==> config.mk <==
export PLATFORM = asap7
export DESIGN_NAME = tapdelay_line
export DESIGN_NICKNAME = d
export VERILOG_FILES = /design/src/rtl/tapdelay_line.sv
export SDC_FILE = /design/constraint.sdc
export NUM_CORES = 1
export LEC_CHECK = 0
export ABC_AREA = 1
export CORE_ASPECT_RATIO = 1.4
export CORE_MARGIN = 3
export CORE_UTILIZATION = 25
export CORNER = BC
export CTS_BUF_LIST = BUFx4_ASAP7_75t_R BUFx8_ASAP7_75t_R BUFx16f_ASAP7_75t_R
export CTS_CLUSTER_DIAMETER = 20
export DETAILED_ROUTE_END_ITERATION = 10
export DONT_BUFFER_PORTS = 1
export PLACE_DENSITY = 0.46
export RECOVER_POWER = 50
export SLEW_MARGIN = 30
export SYNTH_ARGS = -nofsm -noshare
export SYNTH_HDL_FRONTEND = slang
export SYNTH_SLANG_ARGS = --single-unit
export TNS_END_PERCENT = 5
==> constraint.sdc <==
# times in ps, capacitances in fF
create_clock -name clk -period 780 [get_ports clk]
set_clock_uncertainty 10 [all_clocks]
set_input_delay 39 -clock clk [delete_from_list [all_inputs] [get_ports clk]]
set_output_delay 39 -clock clk [all_outputs]
set_load 0.5 [all_outputs]
==> src/rtl/tapdelay_line.sv <==
// rtl/tapdelay_line.sv - circular tap buffer streaming the last NUM_TAPS samples newest-first
module tapdelay_line #(
    parameter int DATA_W   = 16,
    parameter int NUM_TAPS = 17,
    parameter int PTR_W    = 5
) (
    input  logic              clk,
    input  logic              rst,
    input  logic              in_valid,
    input  logic [DATA_W-1:0] in_data,
    output logic              in_ready,
    output logic              out_valid,
    output logic [DATA_W-1:0] out_data,
    output logic [PTR_W-1:0]  out_tap,
    output logic              out_last,
    input  logic              out_ready,
    output logic [PTR_W:0]    fill_count
);

    typedef enum logic {IDLE, STREAM} state_t;

    localparam logic [PTR_W-1:0] LAST_TAP   = PTR_W'(NUM_TAPS - 1);
    localparam logic [PTR_W-1:0] TAPS_MOD   = PTR_W'(NUM_TAPS);
    localparam logic [PTR_W:0]   NUM_TAPS_W = (PTR_W + 1)'(NUM_TAPS);

    state_t             state_q, state_d;
    logic [PTR_W-1:0]   wr_ptr_q, wr_ptr_d;
    logic [PTR_W-1:0]   newest_q, newest_d;
    logic [PTR_W-1:0]   tap_q, tap_d;
    logic [PTR_W:0]     fill_q, fill_d;
    logic [DATA_W-1:0]  mem [NUM_TAPS];

    logic               wr_en;
    logic [PTR_W:0]     diff;
    logic [PTR_W-1:0]   rd_idx;

    assign wr_en = (state_q == IDLE) && in_valid;

    always_comb begin
        state_d  = state_q;
        wr_ptr_d = wr_ptr_q;
        newest_d = newest_q;
        tap_d    = tap_q;
        fill_d   = fill_q;
        case (state_q)
            IDLE: begin
                if (in_valid) begin
                    newest_d = wr_ptr_q;
                    wr_ptr_d = (wr_ptr_q == LAST_TAP) ? '0 : wr_ptr_q + 1'b1;
                    fill_d   = (fill_q == NUM_TAPS_W) ? fill_q : fill_q + 1'b1;
                    tap_d    = '0;
                    state_d  = STREAM;
                end
            end
            STREAM: begin
                if (out_ready) begin
                    if (tap_q == LAST_TAP) begin
                        tap_d   = '0;
                        state_d = IDLE;
                    end else begin
                        tap_d = tap_q + 1'b1;
                    end
                end
            end
            default: state_d = IDLE;
        endcase
    end

    always_ff @(posedge clk) begin
        if (rst) begin
            state_q  <= IDLE;
            wr_ptr_q <= '0;
            newest_q <= '0;
            tap_q    <= '0;
            fill_q   <= '0;
        end else begin
            state_q  <= state_d;
            wr_ptr_q <= wr_ptr_d;
            newest_q <= newest_d;
            tap_q    <= tap_d;
            fill_q   <= fill_d;
        end
    end

    // Memory is unreset; stale entries are hidden by the fill_count mask on the read side.
    always_ff @(posedge clk) begin
        if (wr_en && !rst) begin
            mem[wr_ptr_q] <= in_data;
        end
    end

    // Asynchronous read: the sample written at the accept edge is visible on beat 0 directly.
    assign diff   = {1'b0, newest_q} - {1'b0, tap_q};
    assign rd_idx = diff[PTR_W] ? (diff[PTR_W-1:0] + TAPS_MOD) : diff[PTR_W-1:0];

    assign in_ready   = (state_q == IDLE);
    assign out_valid  = (state_q == STREAM);
    assign out_tap    = tap_q;
    assign out_last   = (state_q == STREAM) && (tap_q == LAST_TAP);
    assign out_data   = ((state_q == STREAM) && ({1'b0, tap_q} < fill_q)) ? mem[rd_idx] : '0;
    assign fill_count = fill_q;

endmodule

* Word-level counts from Yosys, hierarchy flattened
Memories as Yosys holds them, arrays and structs flattened.
Index checks and enable logic that the tools add are counted.
** Word-level totals
- Bits in registers :: 22
- Bits in latches :: 0
- Bits in writable memories :: 272
- Memory bits (read-only) :: 0
- Input bits :: 20
- Logic and storage cells :: 40
- Memories :: 1
** Operators by class
- Add/subtract/negate cells :: 5
- Multiply operators :: 0
- Divide/modulo/power cells :: 0
- Order comparisons :: 1
- Equal/unequal tests :: 5
- Shifts and indexed selects :: 0
- Multiplexer cells :: 13
- Bitwise gates (word level) :: 2
- Reductions and logical operators :: 8
** Memories
- mem :: depth 17, bits a word 16, rd ports 1, clocked after memory_dff 0, write ports 1, line 31 : logic [DATA_W-1:0] mem [NUM_TAPS];
** Operators with widths (count)
- $mux 5 :: 5
- $mux 16 :: 1
- $add 5x1->5 const B :: 2
- $eq 5x5->1 const B :: 2
- $pmux 5 s2 :: 1
- $add 6x1->6 const B :: 1
- $eq 6x5->1 const B :: 1
- $lt 5x6->1 :: 1
- $sub 5x5->6 :: 1
- $add 5x5->5 const B :: 1
- $mux 1 :: 5
- $logic_and 1x1->1 :: 4
- $ne 2x2->1 const B :: 2
- $reduce_and 2->1 :: 2
- $reduce_and 3->1 :: 1
- $not 1->1 :: 2
- $pmux 1 s2 :: 1
- $logic_not 1->1 :: 1

* Longest topological paths before layout
Gate-level depths: netlist (run 1).
- Word-level depth :: 5
- Gate-level depth with buffers :: 16

* Worst setup path after synthesis (run 1)
Ideal clock, no wire load.
- Path kind :: register -> output
- Start point :: register tap_q[0], in the netlist out_tap[0]
- End point :: output out_data[10]
- Arrival :: 267.5 ps
- Required time :: 731.0 ps
- Path slack :: 463.5 ps
- Cell stages (with the launch flop) :: 17
- Path buffers :: 2
- Cell sequence :: DFFHQNx1 -> BUFx6f -> INVx3 -> NAND2x2 -> FAx1 -> INVx1 -> AND2x2 -> INVx1 -> NOR2x1 -> AND2x2 -> NOR2x1 -> INVx2 -> BUFx3 -> AOI21x1 -> NAND2x1 -> AOI21x1 -> AOI21x1
** On the way
- Cells in the longest elaborated chain, start to end :: 5
- Elaborated cells on any way between the ends :: 7
** Ends and longest elaborated chain
- from (decl) :: line 29 : logic [PTR_W-1:0] tap_q, tap_d;
- from (signal assigned) :: line 80 : tap_q <= tap_d;
- $sub 5x5->6 :: line 93 : assign diff = {1'b0, newest_q} - {1'b0, tap_q};
- $add 5x5->5 :: line 94 : assign rd_idx = diff[PTR_W] ? (diff[PTR_W-1:0] + TAPS_MOD) : diff[PTR_W-1:0];
- $mux 5 :: line 94
- $mem_v2 17x16
- $mux 16 * :: line 100 : assign out_data = ((state_q == STREAM) && ({1'b0, tap_q} < fill_q)) ? mem[rd_idx] : '0;
- to (decl) :: line 13 : output logic [DATA_W-1:0] out_data,
Every way passes the cells marked *; elsewhere a longest branch is shown, timed or not.

* Worst setup path in the final report (run 1)
- Start point :: register tap_q[0], in the netlist out_tap[0]
- End point :: output out_data[6]
The elaborated chain is that of the path after synthesis.

==> impl_metrics.json, run 1 <==
{
  "root_buffer": "BUFx8",
  "grt_use_total_pct": 5.128,
  "synth_fp_nets": 1794,
  "p_int_uw": 1069,
  "rsz0062_at_grt": "no",
  "syn_area_um2": 220.8,
  "fp-row-count": 129,
  "drv_cap": 0,
  "ios": 50,
  "period_share_pct": 74.01,
  "numPortBuffers": 0,
  "yosysTopAreaCell": "DFFHQNx1",
  "r2r_start": "out_valid",
  "slew_violations": 0,
  "clk_path_buf_depth": 3,
  "peakVddDrop_uv": 1983,
  "dr.max_layer_used": "M5",
  "grt_max_degree": 71,
  "share_seq_of_total_power_pct": 39.6,
  "cts.sinks": 294,
  "drive_gt1_share_pct": 20.86,
  "h-tree-depth": 1,
  "crit_path_start": "out_tap[0]",
  "min_from": "in_data[9]",
  "hp-class": "input pin to flop",
  "status": "complete, no violations",
  "clkSlewWorstSetupHoldPaths_ps": 14,
  "avgRoutedWirePerCell_um": 2.761,
  "via_per_inst": 7.164,
  "max_freq_mhz": 1732,
  "tightest_slew_ps": 248.5,
  "drt_first_pass_iters": 3,
  "start_kind": "flop",
  "drt_iter0_drc": 168,
  "crit_required_ps": 731,
  "multiInputGateArea_um2": 120.3,
  "dpl.cell_count": 1926,
  "initial_utilization_pct": 25.30,
  "dr_wl_m3_um": 2618,
  "drt.antenna.violating_nets": 0,
  "cts_resized": 0,
  "ys_seq_area_share_pct": 38.83,
  "die_h_um": 41.16,
  "fin_nets": 1774,
  "swShare_pct": 34.51,
  "synthTopCellsByArea": "DFFHQNx1 (39%), NAND2x1 (13%), NOR2x1 (11%), OA21x2 (9.9%), AOI21x1 (7.1%)",
  "wl_m4_um": 418,
  "power.switching_uw": 563.4,
  "worstSetupPathType": "flop to output port",
  "grt_overflow": 0,
  "fillCellCount": 3836,
  "crit_buf_inv": 4,
  "syn_area_per_cell_um2": 0.1246,
  "fin_crit_ps": 577.3,
  "area_growth_syn_to_layout_pct": 5.824,
  "crit_slowest_cell": "DFFHQNx1",
  "grt_pass1_wl_um": 8143,
  "fin_tns_setup_ps": 0,
  "arrival_ps": 528,
  "hold_viol": 0,
  "drc": 0,
  "ys_seq_elements": 294,
  "synth_top_area_share_pct": 38.83,
  "insertion_delay_ps": 70,
  "instances_no_fill": 2022,
  "slew_headroom_pct": 22.33,
  "cellPowerDensity_mw_per_mm2": 6988,
  "crit_path_max_fanout": 32,
  "drt-m2-wl_um": 2449,
  "dieArea_mm2": 0.001281,
  "clockPowerShare_pct": 29.7,
  "ys_warn_count": 1,
  "fp.dieW_um": 31.12,
  "core_area_um2": 872.7,
  "crit_chain": "INVx1 -> NAND2x2 -> FAx1 -> INVx1 -> XOR2x2 -> NAND2x1 -> NAND2x2 -> INVx3 -> BUFx6f -> OAI21x1 -> AOI21x1 -> OAI21x1 -> AOI21x1",
  "synthCells": 1772,
  "slowest_delay_ps": 56,
  "worst_hold_slack_ps": 6.065,
  "place_congestion": 0.5485,
  "synthDistinctLibCells": 30,
  "fin_util_pct": 26.77,
  "antenna_cells": 0,
  "finalSetupViolations": 0,
  "post-place-ws_ps": 292.7,
  "cpLargestDelayFamily": "buffers and inverters",
  "place_hpwl_um": 3692,
  "p_leak_uw": 0.1506,
  "num_vias": 14490,
  "cts_made_buffers": 19,
  "regArea_um2": 85.73,
  "worst_slack_ps": 202.7,
  "first_global_vias": 12910,
  "routed_wl_um": 5582,
  "worst_setup_path_end_kind": "output port",
  "cts_tree": "built",
  "combPwrFrac_pct": 30.7
}
==> Yosys cell counts, drive strengths merged <==
library cell and instances:
XOR2 8, OR5 2, AND3 26, BUF 127, AND2 5, FA 2, DFFHQN 294, OA21 214
OAI21 103, AO22 3, AO21 103, OR4 2, NAND2 329, OA211 5, MAJ 1, AOI22 1
AND4 1, XNOR2 2, AOI221 2, AOI21 135, INV 117, NOR2 290
==> layer usage <==
layer  track usage [%]  vias up
M1                   -     5656
M2               12.57     8228
M3               10.07      538
M4               1.376       63
M5              0.8058        0
M6                   0        0
M7                   0        -
==> layout make-up <==
| class | instances | share of cell area (%) |
|---|---|---|
| Multi-Input combinational cell | 1234 | 51.48 |
| Tap cell | 258 | 3.220 |
| Inverter | 117 | 2.222 |
| Timing Repair Buffer | 86 | 2.914 |
| Clock inverter | 8 | 0.5429 |
| Sequential cell | 294 | 36.69 |
| Clock buffer | 25 | 2.933 |
==> tightest hold or removal path, cell delays in order <==
cell and delay [ps]:
BUFx2 10, BUFx2 24, OA21x2 22
==> state kept, by name (all words and copies together) (netlist names) <==
name	cells
mem	272
fill_count	6
newest_q	5
out_tap	5
wr_ptr_q	5
out_valid	1
==> cell families (layout without fill, tap and decap cells) <==
logic type                 Yosys count  after routing  share of synthesized area, %
xor gates and xnor gates            10             10                        0.7264
buffers and inverters              244            236                         6.855
adders and majority gates            3              3                        0.2443
DFF                                294            294                         38.83
and+or+nand+nor                    655            655                         26.10
AOI/OAI and AO/OA                  566            566                         27.24
==> layout by cell type (no fill, tap or decap), types with 2 or more instances in the layout <==
cell type	synthesis	final
AO21x1	103	103
OA211x2	5	5
XOR2x2	8	8
NAND2x1	326	320
AOI221x1	2	2
INVx5	0	2
NOR2x1	289	289
DFFHQNx1	294	294
BUFx3	10	7
AND2x2	5	5
INVx3	2	2
OR5x1	2	2
BUFx2	110	73
INVx2	7	5
OA21x2	214	214
XNOR2x2	2	2
FAx1	2	2
BUFx16f	0	18
OR4x1	2	2
AO22x1	3	3
BUFx6f	5	6
AND3x1	26	26
INVx1	108	113
OAI21x1	103	103
BUFx4	0	2
BUFx8	0	5
AOI21x1	135	135
NAND2x2	3	9
==> power by group through the flow <==
stage / sequential (uW) / clock (uW) / combinational [uW]
finish: 646 / 485 / 502
floorplan: 663 / 0 / 407
global route: 647 / 509 / 526
detailed placement: 666 / 0 / 481
CTS: 647 / 492 / 498
global placement: 666 / 0 / 482
==> per-stage QoR <==
step	power [uW]	area, um2
finish	1633	233.6
global route	1683	233.6
CTS	1637	234.9
detailed placement	1147	222.2
global placement	1148	219.9
floorplan	1070	220.8
==> path summary, 6_finish.rpt <==
| check | endpoint | slack [ps] | cells past startpoint |
|---|---|---|---|
| min reg2reg | fill_count[5] | 31 | 1 |
| max | out_data[6] | 203 | 13 |
| min | mem[10][9] | 6 | 3 |
| max reg2reg | mem[3][0] | 469 | 5 |
==> what timing repair did <==
item	CTS	global route
hold endpoints to repair	292	0
setup buffers	0	0
hold buffers	63	0
Note: power is estimated with default switching activity, not from simulation.
==> run 2, diff against run 1 <==
Settings changed: ABC_AREA 1 to 0.
Clock period 780 ps to 590 ps, I/O delays scaled along.
==> impl_metrics.json, run 2 <==
{
  "syn_area_um2": 244.2,
  "tightest_slew_ps": 247.2,
  "drc": 0,
  "area_growth_syn_to_layout_pct": 3.935,
  "status": "complete, no violations",
  "drt_iter0_drc": 347,
  "ys_seq_area_share_pct": 35.11,
  "ys_async_sr_fraction_pct": 0,
  "start_kind": "flop",
  "routed_wl_um": 6925,
  "via_per_inst": 8.049,
  "antenna_cells": 0,
  "crit_required_ps": 551,
  "syn_area_per_cell_um2": 0.1263,
  "crit_slowest_cell": "FAx1",
  "crit_top_cell": "AO21x1",
  "finalSetupViolations": 0,
  "initial_utilization_pct": 25.24,
  "worst_setup_path_end_kind": "output port",
  "synth-main-ff-cell": "DFFHQNx1",
  "core_area_um2": 967.6,
  "hold_viol": 0,
  "cts_resized": 0,
  "p_int_uw": 1428,
  "drt.antenna.violating_nets": 0,
  "slew_headroom_pct": 22.74,
  "avgRoutedWirePerCell_um": 3.131,
  "power.switching_uw": 705.7,
  "cts_tree": "built",
  "synthDistinctLibCells": 41,
  "worst_hold_slack_ps": 3.518,
  "max_freq_mhz": 1841,
  "root_buffer": "BUFx8",
  "cts.sinks": 294,
  "cts_made_buffers": 18,
  "synthCells": 1933,
  "mostFrequentLayoutCells": "AO21x1 (325), DFFHQNx1 (294), NOR2x1 (262), NAND2x1 (160), OR5x1 (144)",
  "drt_first_pass_iters": 4,
  "insertion_delay_ps": 68,
  "ys_warn_count": 1,
  "synth_fp_nets": 1955,
  "grt_use_total_pct": 5.727,
  "grt_pass1_wl_um": 9947,
  "fp.dieW_um": 32.41,
  "num_vias": 17810,
  "worstSetupPathType": "flop to output port",
  "drv_cap": 0,
  "ys_top_cells_by_count": "AO21x1 (325), DFFHQNx1 (294), NOR2x1 (262)",
  "yosysTopAreaCell": "DFFHQNx1",
  "grt_max_degree": 130,
  "largest_reg_flops": 272,
  "synth_top_area_share_pct": 35.11,
  "slew_violations": 0,
  "share_seq_of_total_power_pct": 42.4,
  "ys_seq_elements": 294,
  "mostFrequentLayoutCell": "AO21x1",
  "slowest_delay_ps": 87,
  "rsz0062_at_grt": "no",
  "period_share_pct": 92.07,
  "cellPowerDensity_mw_per_mm2": 8408,
  "clkSlewWorstSetupHoldPaths_ps": 14,
  "place_congestion": 0.5450,
  "crit_chain": "INVx1 -> NAND2x1 -> FAx1 -> INVx2 -> BUFx6f -> AO21x1 -> AO22x2 -> AO21x1 -> AND5x1 -> AO211x2",
  "dieArea_mm2": 0.001393,
  "ios": 50,
  "h-tree-depth": 1,
  "fin_tns_setup_ps": 0,
  "top_register": "mem",
  "place_hpwl_um": 4309,
  "arrival_ps": 504,
  "die_h_um": 42.98,
  "peakVddDrop_uv": 3327,
  "numPortBuffers": 0,
  "post_cts.repair.setup_buffers": 0,
  "crit_path_max_fanout": 129,
  "fin_nets": 1883,
  "grt_overflow": 0,
  "fin_crit_ps": 543.2,
  "clk_path_buf_depth": 3,
  "first_global_vias": 15490,
  "drive_gt1_share_pct": 14.38,
  "synthTopCellsByArea": "DFFHQNx1 (35%), AO21x1 (12%), NOR2x1 (9.4%), OR5x1 (6.9%), OAI21x1 (6.4%)",
  "cts_hold_buffers": 84,
  "swShare_pct": 33.07,
  "combPwrFrac_pct": 29.2,
  "p_leak_uw": 0.1556,
  "clockPowerShare_pct": 28.4,
  "hp-class": "input pin to flop",
  "fp-row-count": 136,
  "yosysMostFrequentCell": "AO21x1"
}
==> run 2: cell types whose count changed after synthesis, sizes merged, moves of 84 or more <==
cell / delta
INV: -86
OR5: +142
OR3: +142
AOI21: -117
NAND2: -169
AO21: +222
BUF: +84
OA21: -188
==> run 2: layout make-up <==
class	instances	area, um2
clock buffers	26	6.736
multi-input cells	1397	139.2
inverters	31	1.385
fillers	4150	713.9
flip-flops and latches	294	85.73
repair buffers	119	10.22
well taps	341	9.944
clock inverters	4	0.5978
==> run 2: final timing paths <==
check,startpoint,end,slack (ps),cells after the start
worst min-delay path,in_data[15],mem[11][15],4,4
worst max register to register,out_valid,mem[3][13],222,7
worst min register to register,mem[5][9],mem[5][9],40,2
worst max-delay path,out_tap[0],out_data[2],47,10
==> run 2: metrics by stage <==
step | setup slack [ps] | total power [uW] | cell area, um2 | util (%) | std cells
after floorplan | 236.9 | 1492 | 244.2 | - | 1933
after global placement | 137.6 | 1515 | 239.4 | 24.74 | 2091
after detailed placement | 132.8 | 1518 | 240.1 | 24.81 | 2095
after CTS | 54.71 | 2140 | 253.6 | 26.20 | 2209
after global routing | 26.55 | 2194 | 253.8 | 26.23 | 2212
final | 46.81 | 2134 | 253.8 | 26.23 | 2212
==> run 2: critical path: cells and delay by family, from the launching register on <==
| family | cells | cell delay (ps) |
|---|---|---|
| AND/OR/NAND/NOR | 2 | 53 |
| buffers and inverters | 3 | 97 |
| adder cells (fa/ha/maj) | 1 | 87 |
| AO/OA/AOI/OAI | 4 | 120 |
| flip-flops | 1 | 58 |
==> run 2: power by group through the flow <==
stage | registers, uW | clock network (uW) | logic [uW]
finish | 904 | 607 | 623
global route | 907 | 635 | 651
CTS | 905 | 615 | 620
detailed placement | 930 | 0 | 587
global placement | 930 | 0 | 585
floorplan | 923 | 0 | 569
==> run 2: cells by family (layout without fill, tap and decap cells) <==
family	count (synthesis)	count (layout)	synth area share, %
compound gates	574	574	24.82
xor+xnor	14	14	0.9315
buf+inv	242	180	7.893
fa+ha+maj	2	2	0.1672
flops	294	294	35.11
simple gates	807	807	31.08
==> run 2: routing by layer <==
metal / global-route usage, % / up-vias / wire [um] / share of wire [%]
M2: 12.65 / 10210 / 2713 / 39
M5: 0.8368 / 2 / 100 / 1.4
M7: 0 / - / 0 / 0
M3: 12.46 / 769 / 3563 / 51
M4: 1.568 / 62 / 547 / 7.9
M6: 0 / 0 / 0 / 0
M1: - / 6764 / - / -
==> run 3, diff against run 2 <==
Settings changed: ABC_AREA 0 to not set, CORE_UTILIZATION 25 to 50, PLACE_DENSITY 0.46 to 0.73.
==> impl_metrics.json, run 3 (synthesized netlist as in run 2, its figures left out) <==
{
  "crit_path_max_fanout": 28,
  "grt_pass1_wl_um": 8415,
  "first_global_vias": 15420,
  "area_growth_syn_to_layout_pct": 2.179,
  "cpLargestDelayFamily": "buffers and inverters",
  "violations": "hold timing",
  "crit_buf_inv": 3,
  "fin_tns_setup_ps": 0,
  "fillCellCount": 2379,
  "min_from": "in_data[3]",
  "dieArea_um2": 793.3,
  "crit_path_start": "out_tap[0]",
  "instances_no_fill": 2064,
  "routed_wl_um": 5506,
  "core_area_um2": 477.9,
  "via_per_inst": 8.609,
  "clk_path_buf_depth": 3,
  "initial_utilization_pct": 51.10,
  "multiInputGateArea_um2": 139.2,
  "wl_m4_um": 612,
  "peakVddDrop_uv": 3758,
  "place_hpwl_um": 3511,
  "finalSetupViolations": 0,
  "num_vias": 17770,
  "p_leak_uw": 0.1558,
  "mostFrequentLayoutCells": "AO21x1 (325), DFFHQNx1 (294), NOR2x1 (262), NAND2x1 (160), OR5x1 (144)",
  "start_kind": "flop",
  "drc": 0,
  "regArea_um2": 85.73,
  "grt_overflow": 0,
  "cts.sinks": 294,
  "grt_max_degree": 130,
  "avgRoutedWirePerCell_um": 2.668,
  "period_share_pct": 88.40,
  "fin_nets": 1886,
  "clkSlewWorstSetupHoldPaths_ps": 21,
  "max_freq_mhz": 1917,
  "status": "finished with violations",
  "tightest_slew_ps": 209.8,
  "drt.antenna.violating_nets": 0,
  "place_congestion": 0.5660,
  "die_h_um": 32.15,
  "drt-m2-wl_um": 2056,
  "fp-row-count": 95,
  "drt_first_pass_iters": 4,
  "crit_required_ps": 551,
  "worst_hold_slack_ps": -0.8726,
  "dr_wl_m3_um": 2756,
  "numPortBuffers": 0,
  "crit_chain": "INVx1 -> AOI22x1 -> OA22x2 -> FAx1 -> INVx1 -> AND3x1 -> OR3x1 -> XNOR2x2 -> BUFx6f -> AOI21x1 -> AND5x1 -> AO211x2",
  "mostFrequentLayoutCell": "AO21x1",
  "cellPowerDensity_mw_per_mm2": 8322,
  "insertion_delay_ps": 68,
  "grt_use_total_pct": 7.925,
  "hold_viol": 1,
  "post_cts.repair.setup_buffers": 0,
  "antenna_cells": 0,
  "slew_headroom_pct": 34.43,
  "crit_slowest_cell": "DFFHQNx1",
  "dpl.cell_count": 1945,
  "slowest_delay_ps": 59,
  "r2r_start": "out_valid",
  "drive_gt1_share_pct": 14.51,
  "ff2ff_setup_slack_ps": 217,
  "worstSetupPathType": "flop to output port",
  "cts_made_buffers": 16,
  "drv_cap": 0,
  "fin_crit_ps": 521.5,
  "crit_top_cell": "INVx1",
  "ios": 50,
  "top_register": "mem",
  "largest_reg_flops": 272,
  "fp.dieW_um": 24.68,
  "arrival_ps": 482,
  "h-tree-depth": 1,
  "slew_violations": 0,
  "drt_iter0_drc": 442,
  "root_buffer": "BUFx8",
  "hp-class": "input pin to flop",
  "rsz0062_at_grt": "no",
  "cts_tree": "built",
  "worst_setup_path_end_kind": "output port"
}
==> run 3: changes by cell type in the layout (fill, tap and decap cells not counted) <==
cell and change:
BUFx6f +3, BUFx2 +4, INVx2 +1, INVx5 +2, BUFx10 +7, BUFx16f -4
BUFx4 -4, INVx6 -1, CKINVDCx6p67 -1, BUFx3 -7, INVx3 +2, CKINVDCx8 +1
==> run 3: what timing repair did <==
action / 4_1_cts / 5_1_grt
endpoints found under the hold margin: 288 / 0
gates resized for setup: 0 / 0
hold buffers: 85 / 0
endpoints found under the setup margin: 0 / 0
==> run 3: cell type report <==
| class | count | share of cell area [%] |
|---|---|---|
| well taps | 190 | 2.221 |
| repair buffers | 124 | 4.459 |
| clock buffers | 20 | 2.279 |
| inverters | 31 | 0.5551 |
| multi-input cells | 1397 | 55.78 |
| flip-flops and latches | 294 | 34.36 |
| clock inverters | 8 | 0.3448 |
==> run 3: worst paths after layout <==
path	depth (start not counted)	to
worst max-delay path	12	out_data[6]
worst min-delay path	3	mem[2][3]
worst min register to register	2	mem[5][9]
worst max register to register	8	mem[15][8]
==> run 3: routing by layer <==
metal | GRT usage (%) | share of wire, %
M5 | 1.081 | 1.5
M6 | 0 | 0
M4 | 2.231 | 11
M7 | 0 | 0
M2 | 18.46 | 37
M3 | 16.42 | 50
==> run 3: through the flow <==
| stage | utilization, % | power, uW | instance area (um2) | worst slack, ps | hold slack [ps] |
|---|---|---|---|---|---|
| after floorplan | - | 1492 | 244.2 | 236.9 | 23.08 |
| after global placement | 48.96 | 1499 | 234.0 | 154.5 | 16.36 |
| after detailed placement | 49.60 | 1506 | 237.0 | 153.0 | 16.49 |
| after CTS | 52.26 | 2071 | 249.7 | 78.27 | 0.07799 |
| after global routing | 52.21 | 2121 | 249.5 | 50.24 | 1.420 |
| final | 52.21 | 2076 | 249.5 | 68.46 | -0.8726 |
==> run 3: power breakdown <==
group	leakage [uW]	switching, uW	internal (uW)
Sequential	0.0389	56.7	846
Clock	0.00617	278	279
Combinational	0.111	359	258
Total	0.156	694	1380
==> run 3: worst min-delay path: stages <==
cell    delay, ps
BUFx2          10
BUFx2          22
AO21x1         23
